Note: the PDK is modified. The flow below ran on ASAP7 with modified .lib files, in which the cells' delays, pin capacitances and power were randomly rescaled. The results are therefore not those of the original ASAP7. The other PDK files (.lef, .gds, wire RC) are unchanged.

### src/rtl/cpu_pkg.sv
// rtl/cpu_pkg.sv - shared fetch types, jump opcode and jump target helper
package cpu_pkg;

    localparam logic [5:0] OPC_J = 6'b000010;

    typedef struct packed {
        logic [31:0] pc;
        logic [31:0] inst;
    } fetch_entry_t;

    typedef enum logic {
        ST_BOOT = 1'b0,
        ST_RUN  = 1'b1
    } fetch_state_e;

    // Region bits come from the address after the jump, as in MIPS J-type.
    function automatic logic [31:0] jump_target(input logic [31:0] pc, input logic [31:0] inst);
        logic [31:0] pc_plus4;
        pc_plus4 = pc + 32'd4;
        return {pc_plus4[31:28], inst[25:0], 2'b00};
    endfunction

endpackage

### src/rtl/fetch_queue.sv
// rtl/fetch_queue.sv - DEPTH-entry FIFO of {pc, inst} pairs with flush
module fetch_queue
    import cpu_pkg::*;
#(
    parameter int DEPTH = 2,
    localparam int PW = (DEPTH > 1) ? $clog2(DEPTH) : 1,
    localparam int CW = $clog2(DEPTH + 1)
) (
    input  logic          clk,
    input  logic          rst_n,
    input  logic          push,
    input  fetch_entry_t  push_data,
    input  logic          pop,
    input  logic          flush,
    output fetch_entry_t  head,
    output logic [CW-1:0] count
);

    fetch_entry_t  store_q [DEPTH];
    logic [PW-1:0] rd_ptr_q, rd_ptr_d;
    logic [PW-1:0] wr_ptr_q, wr_ptr_d;
    logic [CW-1:0] count_q, count_d;
    logic          do_pop;
    logic          do_push;

    function automatic logic [PW-1:0] ptr_inc(input logic [PW-1:0] p);
        return (p == PW'(DEPTH - 1)) ? '0 : p + PW'(1);
    endfunction

    always_comb begin
        do_pop   = pop && (count_q != '0);
        do_push  = push && !flush;
        rd_ptr_d = rd_ptr_q;
        wr_ptr_d = wr_ptr_q;
        count_d  = count_q;
        if (flush) begin
            rd_ptr_d = '0;
            wr_ptr_d = '0;
            count_d  = '0;
        end else begin
            if (do_pop) begin
                rd_ptr_d = ptr_inc(rd_ptr_q);
            end
            if (do_push) begin
                wr_ptr_d = ptr_inc(wr_ptr_q);
            end
            count_d = count_q + CW'(do_push) - CW'(do_pop);
        end
    end

    always_ff @(posedge clk or negedge rst_n) begin
        if (!rst_n) begin
            rd_ptr_q <= '0;
            wr_ptr_q <= '0;
            count_q  <= '0;
            for (int i = 0; i < DEPTH; i++) begin
                store_q[i] <= '0;
            end
        end else begin
            rd_ptr_q <= rd_ptr_d;
            wr_ptr_q <= wr_ptr_d;
            count_q  <= count_d;
            if (do_push) begin
                store_q[wr_ptr_q] <= push_data;
            end
        end
    end

    // The credit rule upstream keeps a push from ever landing on a full queue.
    assert property (@(posedge clk) disable iff (!rst_n)
        !(do_push && !do_pop && (count_q == CW'(DEPTH))));

    assign head  = store_q[rd_ptr_q];
    assign count = count_q;

endmodule

### src/rtl/fetch_unit.sv
// rtl/fetch_unit.sv - PC owner, imem requester, jump predecode and decode-side queue
module fetch_unit
    import cpu_pkg::*;
#(
    parameter logic [31:0] RESET_PC = 32'h0000_0000,
    parameter int          DEPTH    = 2
) (
    input  logic        clk,
    input  logic        rst_n,
    output logic [31:0] imem_pc,
    input  logic [31:0] imem_inst,
    input  logic        redirect_valid,
    input  logic [31:0] redirect_pc,
    output logic        out_valid,
    input  logic        out_ready,
    output logic [31:0] out_pc,
    output logic [31:0] out_inst
);

    localparam int CW = $clog2(DEPTH + 1);
    localparam int OW = CW + 1;

    fetch_state_e  state_q, state_d;
    logic [31:0]   pc_q, pc_d;
    logic [31:0]   tag_pc_q, tag_pc_d;
    logic [31:0]   addr_q, addr_d;
    logic          inflight_q, inflight_d;
    logic          tag_epoch_q, tag_epoch_d;
    logic          epoch_q, epoch_d;

    logic [CW-1:0] count;
    fetch_entry_t  head;
    fetch_entry_t  resp;
    logic [OW-1:0] occupancy;
    logic          pop;
    logic          issue;
    logic          push;
    logic          local_jump;

    always_ff @(posedge clk or negedge rst_n) begin
        if (!rst_n) begin
            state_q <= ST_BOOT;
        end else begin
            state_q <= state_d;
        end
    end

    always_comb begin
        state_d = state_q;
        if (state_q == ST_BOOT) begin
            state_d = ST_RUN;
        end
    end

    // Credits: queued entries plus the outstanding fetch must leave room after this pop.
    always_comb begin
        pop       = out_valid && out_ready;
        occupancy = OW'(count) + OW'(inflight_q) - OW'(pop);
        issue     = (state_q == ST_RUN) && !redirect_valid && (occupancy < OW'(DEPTH));
    end

    // A stale epoch marks a response whose fetch was overtaken by a redirect.
    always_comb begin
        push       = inflight_q && (tag_epoch_q == epoch_q) && !redirect_valid;
        local_jump = push && (imem_inst[31:26] == OPC_J);
        resp       = '{pc: tag_pc_q, inst: imem_inst};
    end

    always_comb begin
        pc_d = pc_q;
        if (redirect_valid) begin
            pc_d = redirect_pc & ~32'd3;
        end else if (local_jump) begin
            pc_d = jump_target(tag_pc_q, imem_inst);
        end else if (issue) begin
            pc_d = pc_q + 32'd4;
        end
        inflight_d  = issue;
        tag_pc_d    = issue ? pc_q : tag_pc_q;
        tag_epoch_d = issue ? epoch_q : tag_epoch_q;
        epoch_d     = epoch_q ^ (redirect_valid | local_jump);
        addr_d      = issue ? {2'b00, pc_q[31:2]} : addr_q;
    end

    always_ff @(posedge clk or negedge rst_n) begin
        if (!rst_n) begin
            pc_q        <= RESET_PC;
            tag_pc_q    <= '0;
            addr_q      <= {2'b00, RESET_PC[31:2]};
            inflight_q  <= 1'b0;
            tag_epoch_q <= 1'b0;
            epoch_q     <= 1'b0;
        end else begin
            pc_q        <= pc_d;
            tag_pc_q    <= tag_pc_d;
            addr_q      <= addr_d;
            inflight_q  <= inflight_d;
            tag_epoch_q <= tag_epoch_d;
            epoch_q     <= epoch_d;
        end
    end

    fetch_queue #(.DEPTH(DEPTH)) u_queue (
        .clk       (clk),
        .rst_n     (rst_n),
        .push      (push),
        .push_data (resp),
        .pop       (pop),
        .flush     (redirect_valid),
        .head      (head),
        .count     (count)
    );

    assign imem_pc   = addr_d;
    assign out_valid = (count != '0);
    assign out_pc    = head.pc;
    assign out_inst  = head.inst;

endmodule

### config.mk
export PLATFORM = asap7
export DESIGN_NAME = fetch_unit
export DESIGN_NICKNAME = d
export VERILOG_FILES = /design/src/rtl/cpu_pkg.sv /design/src/rtl/fetch_queue.sv /design/src/rtl/fetch_unit.sv
export SDC_FILE = /design/constraint.sdc
export NUM_CORES = 1
export LEC_CHECK = 0
export BUFFER_PORTS_ARGS = -buffer_cell BUFx4_ASAP7_75t_R
export CAP_MARGIN = 20
export CORE_MARGIN = 2.5
export CORE_UTILIZATION = 59
export CORNER = TC
export DETAILED_ROUTE_END_ITERATION = 6
export GPL_TIMING_DRIVEN = 0
export PLACE_DENSITY = 0.9
export REMOVE_ABC_BUFFERS = 1
export SLEW_MARGIN = 20
export SYNTH_ARGS = -nofsm -noshare
export SYNTH_HDL_FRONTEND = slang
export SYNTH_SLANG_ARGS = --single-unit
export TC_NLDM_LIB_FILES = /design/modified/asap7sc7p5t_AO_RVT_TT_nldm_211120.lib /design/modified/asap7sc7p5t_INVBUF_RVT_TT_nldm_220122.lib /design/modified/asap7sc7p5t_OA_RVT_TT_nldm_211120.lib /design/modified/asap7sc7p5t_SIMPLE_RVT_TT_nldm_211120.lib /design/modified/asap7sc7p5t_SEQ_RVT_TT_nldm_220123.lib
### constraint.sdc
# times in ps, capacitances in fF
create_clock -name clk -period 300 [get_ports clk]
set_clock_uncertainty 20 [all_clocks]
set_input_delay 60 -clock clk [delete_from_list [all_inputs] [get_ports clk]]
set_output_delay 60 -clock clk [all_outputs]
set_load 2 [all_outputs]
### asap7_excerpts/config.mk
# Some lines of asap7/config.mk
# A value set with ?= is a default, which the design's own settings replace.
export DONT_USE_CELLS          = *x1p*_ASAP7* *xp*_ASAP7*
export DONT_USE_CELLS          += SDF* ICG*
export MIN_ROUTING_LAYER       ?= M2
export MIN_CLK_ROUTING_LAYER   ?= M4
export MAX_ROUTING_LAYER       ?= M7
### asap7_excerpts/tech.lef
# Some lines of asap7/lef/asap7_tech_1x_201209.lef
LAYER M1
  TYPE ROUTING ;
  DIRECTION VERTICAL ;
  PITCH 0.036 ;
  WIDTH 0.018 ;
END M1
LAYER M2
  TYPE ROUTING ;
  DIRECTION HORIZONTAL ;
  WIDTH 0.018 ;
  PITCH 0.045 0.036 ;
END M2
LAYER M3
  TYPE ROUTING ;
  DIRECTION VERTICAL ;
  PITCH 0.036 ;
  WIDTH 0.018 ;
END M3
LAYER M4
  TYPE ROUTING ;
  DIRECTION HORIZONTAL ;
  PITCH 0.048 ;
  WIDTH 0.024 ;
END M4
LAYER M5
  TYPE ROUTING ;
  DIRECTION VERTICAL ;
  PITCH 0.048 ;
  WIDTH 0.024 ;
END M5
LAYER M6
  TYPE ROUTING ;
  DIRECTION HORIZONTAL ;
  PITCH 0.064 ;
  WIDTH 0.032 ;
END M6
LAYER M7
  TYPE ROUTING ;
  DIRECTION VERTICAL ;
  PITCH 0.064 ;
  WIDTH 0.032 ;
  TYPE ROUTING ;
  DIRECTION VERTICAL ;
END M7
# Some lines of asap7/lef/asap7sc7p5t_28_R_1x_220121a.lef
SITE asap7sc7p5t
  CLASS CORE ;
  SIZE 0.054 BY 0.270 ;
END asap7sc7p5t
### asap7_excerpts/setRC.tcl
# Some lines of asap7/setRC.tcl
# Resistance in kohm and capacitance in fF, per um of wire. Final timing uses extracted values instead.
set_layer_rc -layer M2 -resistance 4.62311E-02 -capacitance 1.84542E-01
set_layer_rc -layer M3 -resistance 3.63251E-02 -capacitance 1.53955E-01
set_layer_rc -layer M4 -resistance 2.03083E-02 -capacitance 1.89434E-01
set_layer_rc -layer M5 -resistance 1.93005E-02 -capacitance 1.71593E-01
set_layer_rc -layer M6 -resistance 1.18619E-02 -capacitance 1.76146E-01
set_layer_rc -layer M7 -resistance 1.25311E-02 -capacitance 1.47030E-01
set_wire_rc -signal -resistance 3.23151E-02 -capacitance 1.73323E-01
set_wire_rc -clock -resistance 5.13971E-02 -capacitance 1.44549E-01
### asap7_excerpts/modified/cells.lib
/* modified .lib (not the original values) */
/* An excerpt, not the whole library; the values are the modified ones that the flow read. Cells:
   for some kinds of gate, the type with the most total area after synthesis of the first run. It
   also covers part of the worst setup path after synthesis of the first run. Delay tables are given
   for some arcs of that path, cut to the rows and columns near its slews and loads. The other
   tables are samples, cut to their first index points. Units and nominal conditions, the same in
   each file, are given once. Everything else is left out. */
/* /design/modified/asap7sc7p5t_AO_RVT_TT_nldm_211120.lib (modified) */
library (asap7sc7p5t_AO_RVT_TT_nldm_211120) {
  delay_model : table_lookup;
  capacitive_load_unit (1,ff);
  leakage_power_unit : "1pW";
  time_unit : "1ps";
  voltage_unit : "1V";
  input_threshold_pct_fall : 50;
  input_threshold_pct_rise : 50;
  nom_voltage : 0.7;
  output_threshold_pct_fall : 50;
  output_threshold_pct_rise : 50;
  slew_lower_threshold_pct_fall : 10;
  slew_lower_threshold_pct_rise : 10;
  slew_upper_threshold_pct_fall : 90;
  slew_upper_threshold_pct_rise : 90;
  lu_table_template (delay_template_7x7_x1) {
    variable_1 : input_net_transition;
    variable_2 : total_output_net_capacitance;
  }
  power_lut_template (power_template_7x7_x1) {
    variable_1 : input_transition_time;
    variable_2 : total_output_net_capacitance;
  }
  cell (AOI21x1_ASAP7_75t_R) {
    area : 0.11664;
    leakage_power () {
      value : 78.7146;
    }
    pin (Y) {
      direction : output;
      function : "(!A1 * !B) + (!A2 * !B)";
      timing () {
        related_pin : "A2";
        timing_sense : negative_unate;
        timing_type : combinational;
        cell_rise (delay_template_7x7_x1) {
          index_1 ("10, 20, 40, 80");
          index_2 ("0.72, 1.44, 2.88");
          values ( \
            "8.25354, 10.287, 14.2687", \
            "10.0226, 12.1905, 16.2002", \
            "12.5502, 15.1628, 19.7655", \
            "16.1328, 19.3946, 25.1669" \
          );
        }
      }
      internal_power () {
        related_pin : "B";
        when : "(!A1 * !A2)";
        rise_power (power_template_7x7_x1) {
          index_1 ("5, 10");
          index_2 ("0.36, 0.72, 1.44");
          values ( \
            "0.228291, 0.231844, 0.236178", \
            "0.223121, 0.227539, 0.231536" \
          );
        }
      }
    }
    pin (A1) {
      direction : input;
      capacitance : 1.1904;
      rise_capacitance : 1.17575;
      fall_capacitance : 1.1904;
    }
    pin (A2) {
      direction : input;
      capacitance : 1.03072;
      rise_capacitance : 1.03072;
      fall_capacitance : 1.02984;
    }
    pin (B) {
      direction : input;
      capacitance : 1.21378;
      rise_capacitance : 1.21378;
      fall_capacitance : 1.21167;
    }
  }
}
/* /design/modified/asap7sc7p5t_INVBUF_RVT_TT_nldm_220122.lib (modified) */
library (asap7sc7p5t_INVBUF_RVT_TT_nldm_211120) {
  lu_table_template (delay_template_7x7_x1) {
    variable_1 : input_net_transition;
    variable_2 : total_output_net_capacitance;
  }
  cell (BUFx2_ASAP7_75t_R) {
    area : 0.0729;
    leakage_power () {
      value : 115.962;
    }
    pin (Y) {
      direction : output;
      function : "A";
      timing () {
        related_pin : "A";
        timing_sense : positive_unate;
        timing_type : combinational;
        cell_fall (delay_template_7x7_x1) {
          index_1 ("10, 20");
          index_2 ("2.88, 5.76, 11.52, 23.04");
          values ( \
            "16.7218, 20.5114, 27.4801, 41.0661", \
            "19.3098, 23.0512, 30.0933, 43.6726" \
          );
        }
      }
    }
    pin (A) {
      direction : input;
      capacitance : 0.443452;
      rise_capacitance : 0.443452;
      fall_capacitance : 0.443411;
    }
  }
  cell (INVx1_ASAP7_75t_R) {
    area : 0.04374;
    leakage_power () {
      value : 56.2747;
    }
    pin (Y) {
      direction : output;
      function : "!A";
      timing () {
        related_pin : "A";
        timing_sense : negative_unate;
        timing_type : combinational;
        cell_rise (delay_template_7x7_x1) {
          index_1 ("5, 10");
          index_2 ("0.72, 1.44, 2.88");
          values ( \
            "6.42365, 9.15236, 14.4852", \
            "8.0904, 10.8028, 16.101" \
          );
        }
      }
    }
    pin (A) {
      direction : input;
      capacitance : 0.502142;
      rise_capacitance : 0.502142;
      fall_capacitance : 0.501914;
    }
  }
}
/* /design/modified/asap7sc7p5t_OA_RVT_TT_nldm_211120.lib (modified) */
library (asap7sc7p5t_OA_RVT_TT_nldm_211120) {
  lu_table_template (delay_template_7x7_x1) {
    variable_1 : input_net_transition;
    variable_2 : total_output_net_capacitance;
  }
  power_lut_template (power_template_7x7_x1) {
    variable_1 : input_transition_time;
    variable_2 : total_output_net_capacitance;
  }
  cell (OA21x2_ASAP7_75t_R) {
    area : 0.10206;
    leakage_power () {
      value : 138.701;
    }
    pin (Y) {
      direction : output;
      function : "(A1 * B) + (A2 * B)";
      timing () {
        related_pin : "A2";
        timing_sense : positive_unate;
        timing_type : combinational;
        cell_rise (delay_template_7x7_x1) {
          index_1 ("5, 10");
          index_2 ("1.44, 2.88");
          values ( \
            "17.4154, 20.5371", \
            "18.6651, 21.7878" \
          );
        }
      }
      internal_power () {
        related_pin : "B";
        when : "(!A1 * A2)";
        rise_power (power_template_7x7_x1) {
          index_1 ("5, 10");
          index_2 ("1.44, 2.88, 5.76");
          values ( \
            "0.111561, 0.116952, 0.122422", \
            "0.109182, 0.114411, 0.120021" \
          );
        }
      }
    }
    pin (A1) {
      direction : input;
      capacitance : 0.587965;
      rise_capacitance : 0.579974;
      fall_capacitance : 0.587965;
    }
    pin (A2) {
      direction : input;
      capacitance : 0.619984;
      rise_capacitance : 0.618959;
      fall_capacitance : 0.619984;
    }
    pin (B) {
      direction : input;
      capacitance : 0.607013;
      rise_capacitance : 0.607013;
      fall_capacitance : 0.599018;
    }
  }
}
/* /design/modified/asap7sc7p5t_SIMPLE_RVT_TT_nldm_211120.lib (modified) */
library (asap7sc7p5t_SIMPLE_RVT_TT_nldm_211120) {
  lu_table_template (delay_template_7x7_x1) {
    variable_1 : input_net_transition;
    variable_2 : total_output_net_capacitance;
  }
  cell (AND2x2_ASAP7_75t_R) {
    area : 0.08748;
    leakage_power () {
      value : 166.262;
    }
    pin (Y) {
      direction : output;
      function : "(A * B)";
      timing () {
        related_pin : "A";
        timing_sense : positive_unate;
        timing_type : combinational;
        cell_rise (delay_template_7x7_x1) {
          index_1 ("5, 10, 20");
          index_2 ("1.44, 2.88, 5.76");
          values ( \
            "10.5957, 12.5495, 15.9441", \
            "11.2561, 13.2041, 16.6118", \
            "12.5149, 14.4595, 17.8585" \
          );
        }
      }
    }
    pin (A) {
      direction : input;
      capacitance : 0.420494;
      rise_capacitance : 0.420494;
      fall_capacitance : 0.40899;
    }
    pin (B) {
      direction : input;
      capacitance : 0.4579;
      rise_capacitance : 0.457642;
      fall_capacitance : 0.4579;
    }
  }
  cell (NAND2x1_ASAP7_75t_R) {
    area : 0.08748;
    leakage_power () {
      value : 114.957;
    }
    pin (Y) {
      direction : output;
      function : "(!A) + (!B)";
      timing () {
        related_pin : "A";
        timing_sense : negative_unate;
        timing_type : combinational;
        cell_rise (delay_template_7x7_x1) {
          index_1 ("5, 10");
          index_2 ("0.72, 1.44");
          values ( \
            "6.33003, 8.13819", \
            "7.37642, 9.24394" \
          );
        }
      }
    }
    pin (A) {
      direction : input;
      capacitance : 0.772343;
      rise_capacitance : 0.772343;
      fall_capacitance : 0.744097;
    }
    pin (B) {
      direction : input;
      capacitance : 0.772458;
      rise_capacitance : 0.771298;
      fall_capacitance : 0.772458;
    }
  }
  cell (NOR2x1_ASAP7_75t_R) {
    area : 0.08748;
    leakage_power () {
      value : 68.1121;
    }
    pin (Y) {
      direction : output;
      function : "(!A * !B)";
      timing () {
        related_pin : "A";
        timing_sense : negative_unate;
        timing_type : combinational;
        cell_rise (delay_template_7x7_x1) {
          index_1 ("5, 10");
          index_2 ("0.72, 1.44, 2.88");
          values ( \
            "6.7422, 8.78036, 12.7955", \
            "7.83449, 9.88874, 13.9248" \
          );
        }
      }
    }
    pin (A) {
      direction : input;
      capacitance : 0.851156;
      rise_capacitance : 0.819182;
      fall_capacitance : 0.851156;
    }
    pin (B) {
      direction : input;
      capacitance : 0.864603;
      rise_capacitance : 0.864603;
      fall_capacitance : 0.862503;
    }
  }
  cell (OR3x1_ASAP7_75t_R) {
    area : 0.08748;
    pin (Y) {
      direction : output;
      function : "(A) + (B) + (C)";
      timing () {
        related_pin : "C";
        timing_sense : positive_unate;
        timing_type : combinational;
        cell_fall (delay_template_7x7_x1) {
          index_1 ("5, 10");
          index_2 ("0.72, 1.44, 2.88");
          values ( \
            "22.0889, 24.9132, 29.6071", \
            "22.9685, 25.8099, 30.5106" \
          );
        }
      }
    }
    pin (A) {
      direction : input;
      capacitance : 0.579679;
      rise_capacitance : 0.579679;
      fall_capacitance : 0.577624;
    }
    pin (B) {
      direction : input;
      capacitance : 0.542001;
      rise_capacitance : 0.530908;
      fall_capacitance : 0.542001;
    }
    pin (C) {
      direction : input;
      capacitance : 0.542281;
      rise_capacitance : 0.530154;
      fall_capacitance : 0.542281;
    }
  }
  cell (OR4x1_ASAP7_75t_R) {
    area : 0.10206;
    leakage_power () {
      value : 52.4079;
    }
    pin (Y) {
      direction : output;
      function : "(A) + (B) + (C) + (D)";
    }
    pin (A) {
      direction : input;
      capacitance : 0.584252;
      rise_capacitance : 0.584252;
      fall_capacitance : 0.580648;
    }
    pin (B) {
      direction : input;
      capacitance : 0.540818;
      rise_capacitance : 0.530253;
      fall_capacitance : 0.540818;
    }
    pin (C) {
      direction : input;
      capacitance : 0.536821;
      rise_capacitance : 0.526288;
      fall_capacitance : 0.536821;
    }
    pin (D) {
      direction : input;
      capacitance : 0.555887;
      rise_capacitance : 0.543696;
      fall_capacitance : 0.555887;
    }
  }
  cell (TIEHIx1_ASAP7_75t_R) {
    area : 0.04374;
    leakage_power () {
      value : 0.771613;
    }
    pin (H) {
      direction : output;
      function : "1";
    }
  }
  cell (XNOR2x2_ASAP7_75t_R) {
    area : 0.16038;
    leakage_power () {
      value : 210.518;
    }
    pin (Y) {
      direction : output;
      function : "(A * B) + (!A * !B)";
      timing () {
        related_pin : "A";
        timing_sense : positive_unate;
        timing_type : combinational;
        when : "B";
        cell_rise (delay_template_7x7_x1) {
          index_1 ("5, 10, 20");
          index_2 ("1.44, 2.88, 5.76");
          values ( \
            "14.3002, 16.7136, 20.8581", \
            "15.0542, 17.4673, 21.6126", \
            "16.5223, 18.9274, 23.0573" \
          );
        }
      }
    }
    pin (A) {
      direction : input;
      capacitance : 0.748944;
      rise_capacitance : 0.745663;
      fall_capacitance : 0.748944;
    }
    pin (B) {
      direction : input;
      capacitance : 0.724068;
      rise_capacitance : 0.724068;
      fall_capacitance : 0.643543;
    }
  }
}
/* /design/modified/asap7sc7p5t_SEQ_RVT_TT_nldm_220123.lib (modified) */
library (asap7sc7p5t_SEQ_RVT_TT_nldm_220123) {
  lu_table_template (delay_template_7x7) {
    variable_1 : input_net_transition;
    variable_2 : total_output_net_capacitance;
  }
  power_lut_template (passive_power_template_7x1) {
    variable_1 : input_transition_time;
  }
  cell (DFFASRHQNx1_ASAP7_75t_R) {
    area : 0.37908;
    leakage_power () {
      value : 262.585;
    }
    pin (QN) {
      direction : output;
      function : "IQN";
      timing () {
        related_pin : "CLK";
        timing_sense : non_unate;
        timing_type : rising_edge;
        cell_rise (delay_template_7x7) {
          index_1 ("5, 10");
          index_2 ("0.72, 1.44");
          values ( \
            "26.6687, 29.3658", \
            "27.5656, 30.2617" \
          );
        }
      }
    }
    pin (CLK) {
      direction : input;
      capacitance : 0.50456;
      rise_capacitance : 0.50456;
      fall_capacitance : 0.502595;
      internal_power () {
        when : "(!D * !RESETN * !SETN * !QN)";
        rise_power (passive_power_template_7x1) {
          index_1 ("5, 10");
          values ( \
            "0.18157, 0.179593" \
          );
        }
      }
    }
    pin (D) {
      direction : input;
      capacitance : 0.61223;
      rise_capacitance : 0.61223;
      fall_capacitance : 0.609043;
    }
    pin (RESETN) {
      direction : input;
      capacitance : 0.806371;
      rise_capacitance : 0.806371;
      fall_capacitance : 0.803683;
    }
    pin (SETN) {
      direction : input;
      capacitance : 1.1766;
      rise_capacitance : 1.17419;
      fall_capacitance : 1.1766;
    }
    ff (IQN,IQNN) {
      clear : "!SETN";
      clocked_on : "CLK";
      next_state : "!D";
      preset : "!RESETN";
    }
  }
}
The following results are with the modified .lib, not the original.
# The excerpt's cells in the synthesized netlist of the first run
# synth_cell_usage
cell	n	area_um2
DFFASRHQNx1	224	84.914
OA21x2	123	12.553
AOI21x1	102	11.897
NAND2x1	103	9.010
AND2x2	76	6.648
BUFx2	85	6.196
INVx1	89	3.893
NOR2x1	43	3.762
OR4x1	23	2.347
OR3x1	24	2.100
XNOR2x2	7	1.123
TIEHIx1	1	0.044
types not in the excerpt (22)	214	22.132
all cells	1114	166.620

# Cell delays on the worst setup path before layout of the first run
# OpenSTA, ideal clock, no wires.
# synth_launch
kind	input -> output
port_arrival_ps	60.0
# synth_arcs
cell	pins	edges	input_transition_ps	load_fF	arc_delay_ps	t_out_ps
OA21x2	A2 -> Y	rise -> rise	0.0	2.08	17.5	77.5
AOI21x1	B -> Y	rise -> fall	12.7	0.54	6.0	83.5
OR3x1	C -> Y	fall -> fall	8.3	0.52	21.9	105.4
BUFx3	A -> Y	fall -> fall	8.4	4.91	16.3	121.7
BUFx2	A -> Y	fall -> fall	11.3	4.43	19.1	140.8
BUFx2	A -> Y	fall -> fall	13.9	10.30	27.0	167.8
AOI21x1	A2 -> Y	fall -> rise	27.7	2.61	16.8	184.6
# synth_path_end
t_arrival_ps	184.6
required_ps	220.0
path_slack_ps	35.4

The following results are with the modified .lib, not the original.
==> summary.md, run 1 <==
| Metric | Value |
|---|---|
| Synth Flop Type | DFFASRHQNx1 |
| I/O pins | ~170 |
| Fillers | 1183 |
| Hold_ws | a little over 5 ps |
| Clock Pin Slew Worst Setup and Hold Paths | roughly 11 ps |
| Initial Util | 0.604 |
| Final WS setup | -29.6 ps |
| CP Data Arrival Time | between 200 and 250 ps |
| CP startpoint kind | flip-flop |
| Slew @ Worst Pin | 195 ps |
| Routed wire length per instance | about 2.5 microns |
| Global route total overflow | 0 |
| Final Cycle Share | 1.10 |
| H-tree depth | 1 |
| Final min period | ~330 ps |
| Nets | 1618 |
| Drt pass-1 iters | 5 |
| Antenna Cells | 0 |
| Drt first-iter violations | 389 |
| Critical Path RT | around 220 ps |
| Failing checks | setup timing |
| Synthesized area | roughly 170 sq um |
| First-pass GRT wire length | 6380 microns |
| Core area | 276 sq um |
| Final Max Tran Viols | 0 |
| Post-Route WL | roughly 4200 microns |
| Die width | 21.8 microns |
| Drt via density | between 7 and 8 |
| Worst slack, placed | -122 ps |
| Num rows | 61 |
| Crit. End Element | output port |
| Fmax | roughly 3000 MHz |
| Clock sink count | around 220 |
| Critical setup path kind | flip-flop to output port |
| Leak pwr | 145 nW |
| Worst slew margin | 0.391 |
| Share of cells above drive strength 1 | 0.352 |
| Distinct cell type count after synthesis | 34 |
| Mean Syn Cell Area | roughly 0.15 sq um |
| Die Y | 21.8 microns |
| Max_cap viols | 0 |
| Fin. Hold Viols | 0 |
| Peak supply drop | roughly 0.0061 V |
| Worst r2r path cells | 7 |
| Power density over the cells | 13600 mW/mm^2 |
| Total CTS buffers | 31 |
| Cells after synthesis | ~1100 |
| Yosys warns | 1 |
| HP Class | input port to asynchronous set/reset pin |
| Largest net degree at the start of global routing | 86 |
| CTS Buffer Depth | 3 |
| Worst-skew pair later-pin latency | 69 ps |
| Ys async rst share | 1.00 |
| DR vias | approximately 13000 |
| Status | complete, but fails checks |
| Hpwl dp | 2860 microns |
| Sequential area share after synthesis | 0.510 |
| CP Max Fanout | 9 |
| DRC Markers | 0 |
| Layout area overhead | 28.7% |
| RSZ-0062 raised after global routing | yes |
| Clk root buf | BUFx4 |
| Synthesized flop and latch total | ~220 |
| Die area | 475 sq um |
| Setup-failing EPs final | 32 |
| Vias in the first global route | about 12000 |
| Final ANT Viol Nets | 0 |
| Tot GR Track Use | 0.103 |
| GP Congestion | approximately 0.55 |
| Buffers on Ports | 160 |
| CTS tree | done |
-- cell usage after synthesis (11+ instances only) --
master,instances,area [sq um]
AND2x2,76,6.65
AND3x1,35,3.06
AO21x1,89,7.79
AO221x1,15,2.19
AO32x1,14,1.63
AOI21x1,102,11.9
BUFx2,85,6.20
DFFASRHQNx1,224,84.9
INVx1,89,3.89
NAND2x1,103,9.01
NOR2x1,43,3.76
OA21x2,123,12.6
OR2x2,11,0.962
OR3x1,24,2.10
OR4x1,23,2.35
-- layout by cell type (no fill, tap or decap), drive strengths merged, types with 23 or more instances in the layout --
cell type	n
INV	105
OA21	123
AND2	76
NOR2	43
TIEHI	225
NAND2	103
DFFASRHQN	224
AO21	89
AOI21	102
AND3	35
BUF	306
OR4	23
OR3	25
-- through the flow --
stage | cells | area [sq um] | total power, W | utilization | TNS [ps]
2_1_floorplan | 1251 | 170 | 0.00187 | - | -35722
3_3_place_gp | 1533 | 190 | 0.00219 | 0.689 | -66388
3_5_place_dp | 1554 | 195 | 0.00224 | 0.708 | -6975
4_1_cts | 1687 | 213 | 0.00291 | 0.772 | -669
5_1_grt | 1695 | 215 | 0.00305 | 0.778 | -1099
6_report | 1695 | 215 | 0.00292 | 0.778 | -768
-- path summary, 6_finish.rpt --
path / startpoint / endpoint / slack, ps
max in group asynchronous: rst_n / addr_q[31] / 143
min reg2reg: addr_q[29] / addr_q[29] / 9
max: u_queue.count[1] / imem_pc[28] / -30
min: rst_n / tag_pc_q[3] / 5
min in group clk: redirect_pc[5] / pc_q[5] / 6
max reg2reg: epoch_q / u_queue.store_q[115] / 7
-- power breakdown --
| part | switching (W) | total [W] | internal (W) |
|---|---|---|---|
| logic | 0.000644 | 0.00119 | 0.000546 |
| clock network | 0.000341 | 0.000636 | 0.000295 |
| registers | 0.000222 | 0.00110 | 0.000876 |
-- worst max-delay path, cell delays in order (launching register included) --
cell         delay [ps]
DFFASRHQNx1          32
OA21x2               23
AOI21x1               8
OR3x2                35
BUFx12f              19
INVx13               13
AND2x2               14
AOI21x1               7
BUFx4                20
-- per-layer routing --
layer | routed length, microns | GRT usage | vias up
M1 | - | - | 4406
M3 | 2180 | 0.221 | 1072
M4 | 621 | 0.0367 | 155
M2 | 1260 | 0.214 | 6955
M6 | 0 | 0 | 0
M5 | 172 | 0.0274 | 0
M7 | 0 | 0 | -
-- logic make-up after synthesis --
| kind of cell | after synthesis | share of synthesized area |
|---|---|---|
| buf+inv | 178 | 0.0628 |
| compound gates | 369 | 0.237 |
| xor+xnor | 14 | 0.0135 |
| other cells | 2 | 0.000525 |
| simple gates | 327 | 0.176 |
| flops | 224 | 0.510 |
-- registers in the layout, indices dropped and copies added (netlist names) --
signal,flops
addr_q,32
pc_q,30
tag_pc_q,30
u_queue.rd_ptr_q,1
u_queue.wr_ptr_q,1
u_queue.count,2
u_queue.store_q,124
tag_epoch_q,1
epoch_q,1
state_q,1
inflight_q,1
-- final cells by class --
type                       instances  area, sq um  share of cell area
inverter                          90         4.33              0.0202
clock inverter                    12        0.612             0.00285
clock buffer                      44         8.09              0.0377
timing repair inverter             4        0.598             0.00279
multi-input combinational        710         72.4               0.337
tie                              227         9.93              0.0463
timing repair buffer             262         30.1               0.140
tap                              122         3.56              0.0166
sequential                       224         84.9               0.396
-- repair_timing --
item | 4_1_cts | 5_1_grt
setup buffers | 34 | 8
cloned | 4 | 1
hold buffers | 39 | 0
endpoints found under the hold margin | 102 | 0
pin swaps | 9 | 0
resized for setup | 74 | 25
setup endpoints to repair | 125 | 46
Power figures use the tool's default switching activity.
==> inputs of run 2 (changes only) <==
--- a/config.mk
+++ b/config.mk
@@ -12,7 +12,7 @@
 export CORNER = TC
 export DETAILED_ROUTE_END_ITERATION = 6
 export GPL_TIMING_DRIVEN = 0
-export PLACE_DENSITY = 0.9
+export PLACE_DENSITY = 0.82
 export REMOVE_ABC_BUFFERS = 1
 export SLEW_MARGIN = 20
 export SYNTH_ARGS = -nofsm -noshare
The following results are with the modified .lib, not the original.
==> run 2 against run 1 <==
The flow still finishes with violations (setup timing). Total power fell by 2.5%. Clock power fell by 6.1%. Global-route usage is 0.54 points lower. Worst hold slack got worse by 2.1 ps. Critical path depth stayed put. Sequential power about the same. Critical path type unchanged. Largest power group unchanged.
==> summary.md, run 2 (synthesis gave the netlist of run 1 again) <==
| Metric | Value |
|---|---|
| Status | complete, but fails checks (unchanged) |
| Failing checks | setup timing (unchanged) |
| Peak supply drop | 0.00591 V (was 0.00613 V) |
| CP max stage delay | 34 ps (was 35 ps) |
| Final Max Tran Viols | 0 (unchanged) |
| Drt via density | 7.33 (was 7.43) |
| Fmax | 3090 MHz (was 3030 MHz) |
| Nets | 1593 (was 1618) |
| Commonest non-fill, non-tap cell in the layout | TIEHIx1 (unchanged) |
| Final Cycle Share | 1.08 (was 1.10) |
| Worst slack, placed | -123 ps (was -122 ps) |
| Leak pwr | 137 nW (was 145 nW) |
| Post-Route WL | 3970 microns (was 4240 microns) |
| Final ANT Viol Nets | 0 (unchanged) |
| Antenna Cells | 0 (unchanged) |
| CP startpoint kind | flip-flop (unchanged) |
| Max_cap viols | 0 (unchanged) |
| Delay-heaviest family, CP | buffers and inverters (unchanged) |
| Largest registers | u_queue.store_q: 124 flops, addr_q: 32 flops (unchanged) |
| Register cell area after layout | 84.9 sq um (unchanged) |
| Core area | 276 sq um (unchanged) |
| Setup-failing EPs final | 32 (unchanged) |
| CP Launch Point | u_queue.count[0] (was u_queue.count[1]) |
| Setup TNS | -701 ps (was -768 ps) |
| Routed wire length per instance | 2.38 microns (was 2.50 microns) |
| Total CTS buffers | 34 (was 31) |
| Initial Util | 0.604 (unchanged) |
| Hold path start | imem_inst[20] |
| Global route total overflow | 0 (unchanged) |
| Drt pass-1 iters | 4 (was 5) |
| CP max-delay cell | DFFASRHQNx1 (was OR3x2) |
| Worst slew margin | 0.390 (was 0.391) |
| DR vias | 12225 (was 12588) |
| First-pass GRT wire length | 6020 microns (was 6380 microns) |
| Crit-path cells | OA21x2 > AOI21x1 > OR3x2 > BUFx3 > INVx5 > AND2x2 > AOI21x1 > BUFx6f (was OA21x2 > AOI21x1 > OR3x2 > BUFx12f > INVx13 > AND2x2 > AOI21x1 > BUFx4) |
| Final min period | 324 ps (was 330 ps) |
| Top reg by flops | u_queue.store_q (unchanged) |
| Worst r2r src | tag_epoch_q (was epoch_q) |
| HP Class | input port to flip-flop (was input port to asynchronous set/reset pin) |
| Vias in the first global route | 10970 (was 11508) |
| CTS tree | done (unchanged) |
| Max reg flops | 124 (unchanged) |
| RSZ-0062 raised after global routing | yes (unchanged) |
| I/O pins | 165 (unchanged) |
| Buf/Inv on CP | 3 (unchanged) |
| Die area | 475 sq um (unchanged) |
| Final WS setup | -23.8 ps (was -29.6 ps) |
| Fillers | 1367 (was 1183) |
| H-tree depth | 2 (was 1) |
| Power density over the cells | 13600 mW/mm^2 (about the same) |
| Most frequent cells in the layout | TIEHIx1, DFFASRHQNx1, BUFx4 (unchanged) |
| Hpwl dp | 2800 microns (was 2860 microns) |
| DRC Markers | 0 (unchanged) |
| Largest net degree at the start of global routing | 82 (was 86) |
| Crit. End Element | output port (unchanged) |
| Placed Cells | 1553 (was 1554) |
| Worst-skew pair later-pin latency | 62 ps (was 69 ps) |
| Footprint of the multi-input gates | 71.3 sq um (was 72.4 sq um) |
| Most used cell, CP | AOI21x1 (unchanged) |
| Post-Layout Cell Count | 1668 (was 1695) |
| Slew @ Worst Pin | 195 ps (about the same) |
| CTS Buffer Depth | 3 (unchanged) |
| Num rows | 61 (unchanged) |
| Clock sink count | 224 (unchanged) |
| Fin. Hold Viols | 0 (unchanged) |
| CP Max Fanout | 18 (was 9) |
| Die Y | 21.8 microns (unchanged) |
| Clock Pin Slew Worst Setup and Hold Paths | 11 ps (about the same) |
| Layout area overhead | 25.6% (was 28.7%) |
| Drt first-iter violations | 321 (was 389) |
| Clk root buf | BUFx4 (unchanged) |
| Total Power | 0.00285 W (was 0.00292 W) |
| Die width | 21.8 microns (unchanged) |
| Critical Path RT | 220 ps (about the same) |
| Share of cells above drive strength 1 | 0.338 (was 0.352) |
| CP Data Arrival Time | 244 ps (was 250 ps) |
| GP Congestion | 0.549 (was 0.553) |
| Tot GR Track Use | 0.0971 (was 0.103) |
| Buffers on Ports | 160 (unchanged) |
| Critical setup path kind | flip-flop to output port (unchanged) |
| Hold_ws | 3.00 ps (was 5.10 ps) |
## run 2: metal layers
layer	vias to the layer above	wire length, microns	share of wire	track usage
M7	-	0	0	0
M6	0	0	0	0
M5	2	232	0.058	0.0366
M4	180	565	0.14	0.0380
M3	983	1920	0.48	0.190
M2	6706	1260	0.32	0.213
M1	4354	-	-	-
## run 2: repair_timing
item	in CTS	in global routing
hold buffers	3	20
endpoints found under the hold margin	18	20
setup buffers	24	9
gates cloned	2	0
resized for setup	40	1
pin swaps	13	7
endpoints found under the setup margin	66	85
## run 2: worst register-to-register path, stage by stage, from the launching register on
cell	delay, ps
DFFASRHQNx1	34
XOR2x2	19
OR2x2	23
NOR2x1	71
NAND2x1	49
BUFx12f	25
BUFx16f	26
AOI21x1	18
## run 2: final cells by class
type | count | area share
clock buffers | 43 | 0.0353
clock inverters | 14 | 0.00321
inverters | 90 | 0.0193
multi-input cells | 710 | 0.341
flip-flops and latches | 224 | 0.406
well taps | 122 | 0.0170
tie cells | 227 | 0.0474
repair buffers | 237 | 0.131
repair inverters | 1 | 0.000488
## run 2: worst paths after layout
check	cells after the start	endpoint	slack, ps
setup / recovery	8	imem_pc[29]	-24
hold / removal	2	u_queue.store_q[84]	3
setup reg to reg	7	u_queue.store_q[109]	4
hold reg to reg	1	addr_q[18]	9
max in group asynchronous	4	addr_q[29]	157
min in group asynchronous	3	u_queue.store_q[37]	8
## run 2: power by group
| part | total [W] | internal, W | leakage (nW) | switching (W) |
|---|---|---|---|---|
| Sequential | 0.00109 | 0.000877 | 36.8 | 0.000218 |
| Clock | 0.000597 | 0.000266 | 9.19 | 0.000331 |
| Combinational | 0.00116 | 0.000537 | 91.1 | 0.000623 |
| Total | 0.00285 | 0.00168 | 137 | 0.00117 |
## run 2: per-stage QoR
step                area [sq um]  utilization
floorplan                    170            -
global placement             190        0.689
detailed placement           195        0.708
CTS                          207        0.751
global route                 209        0.759
finish                       209        0.759
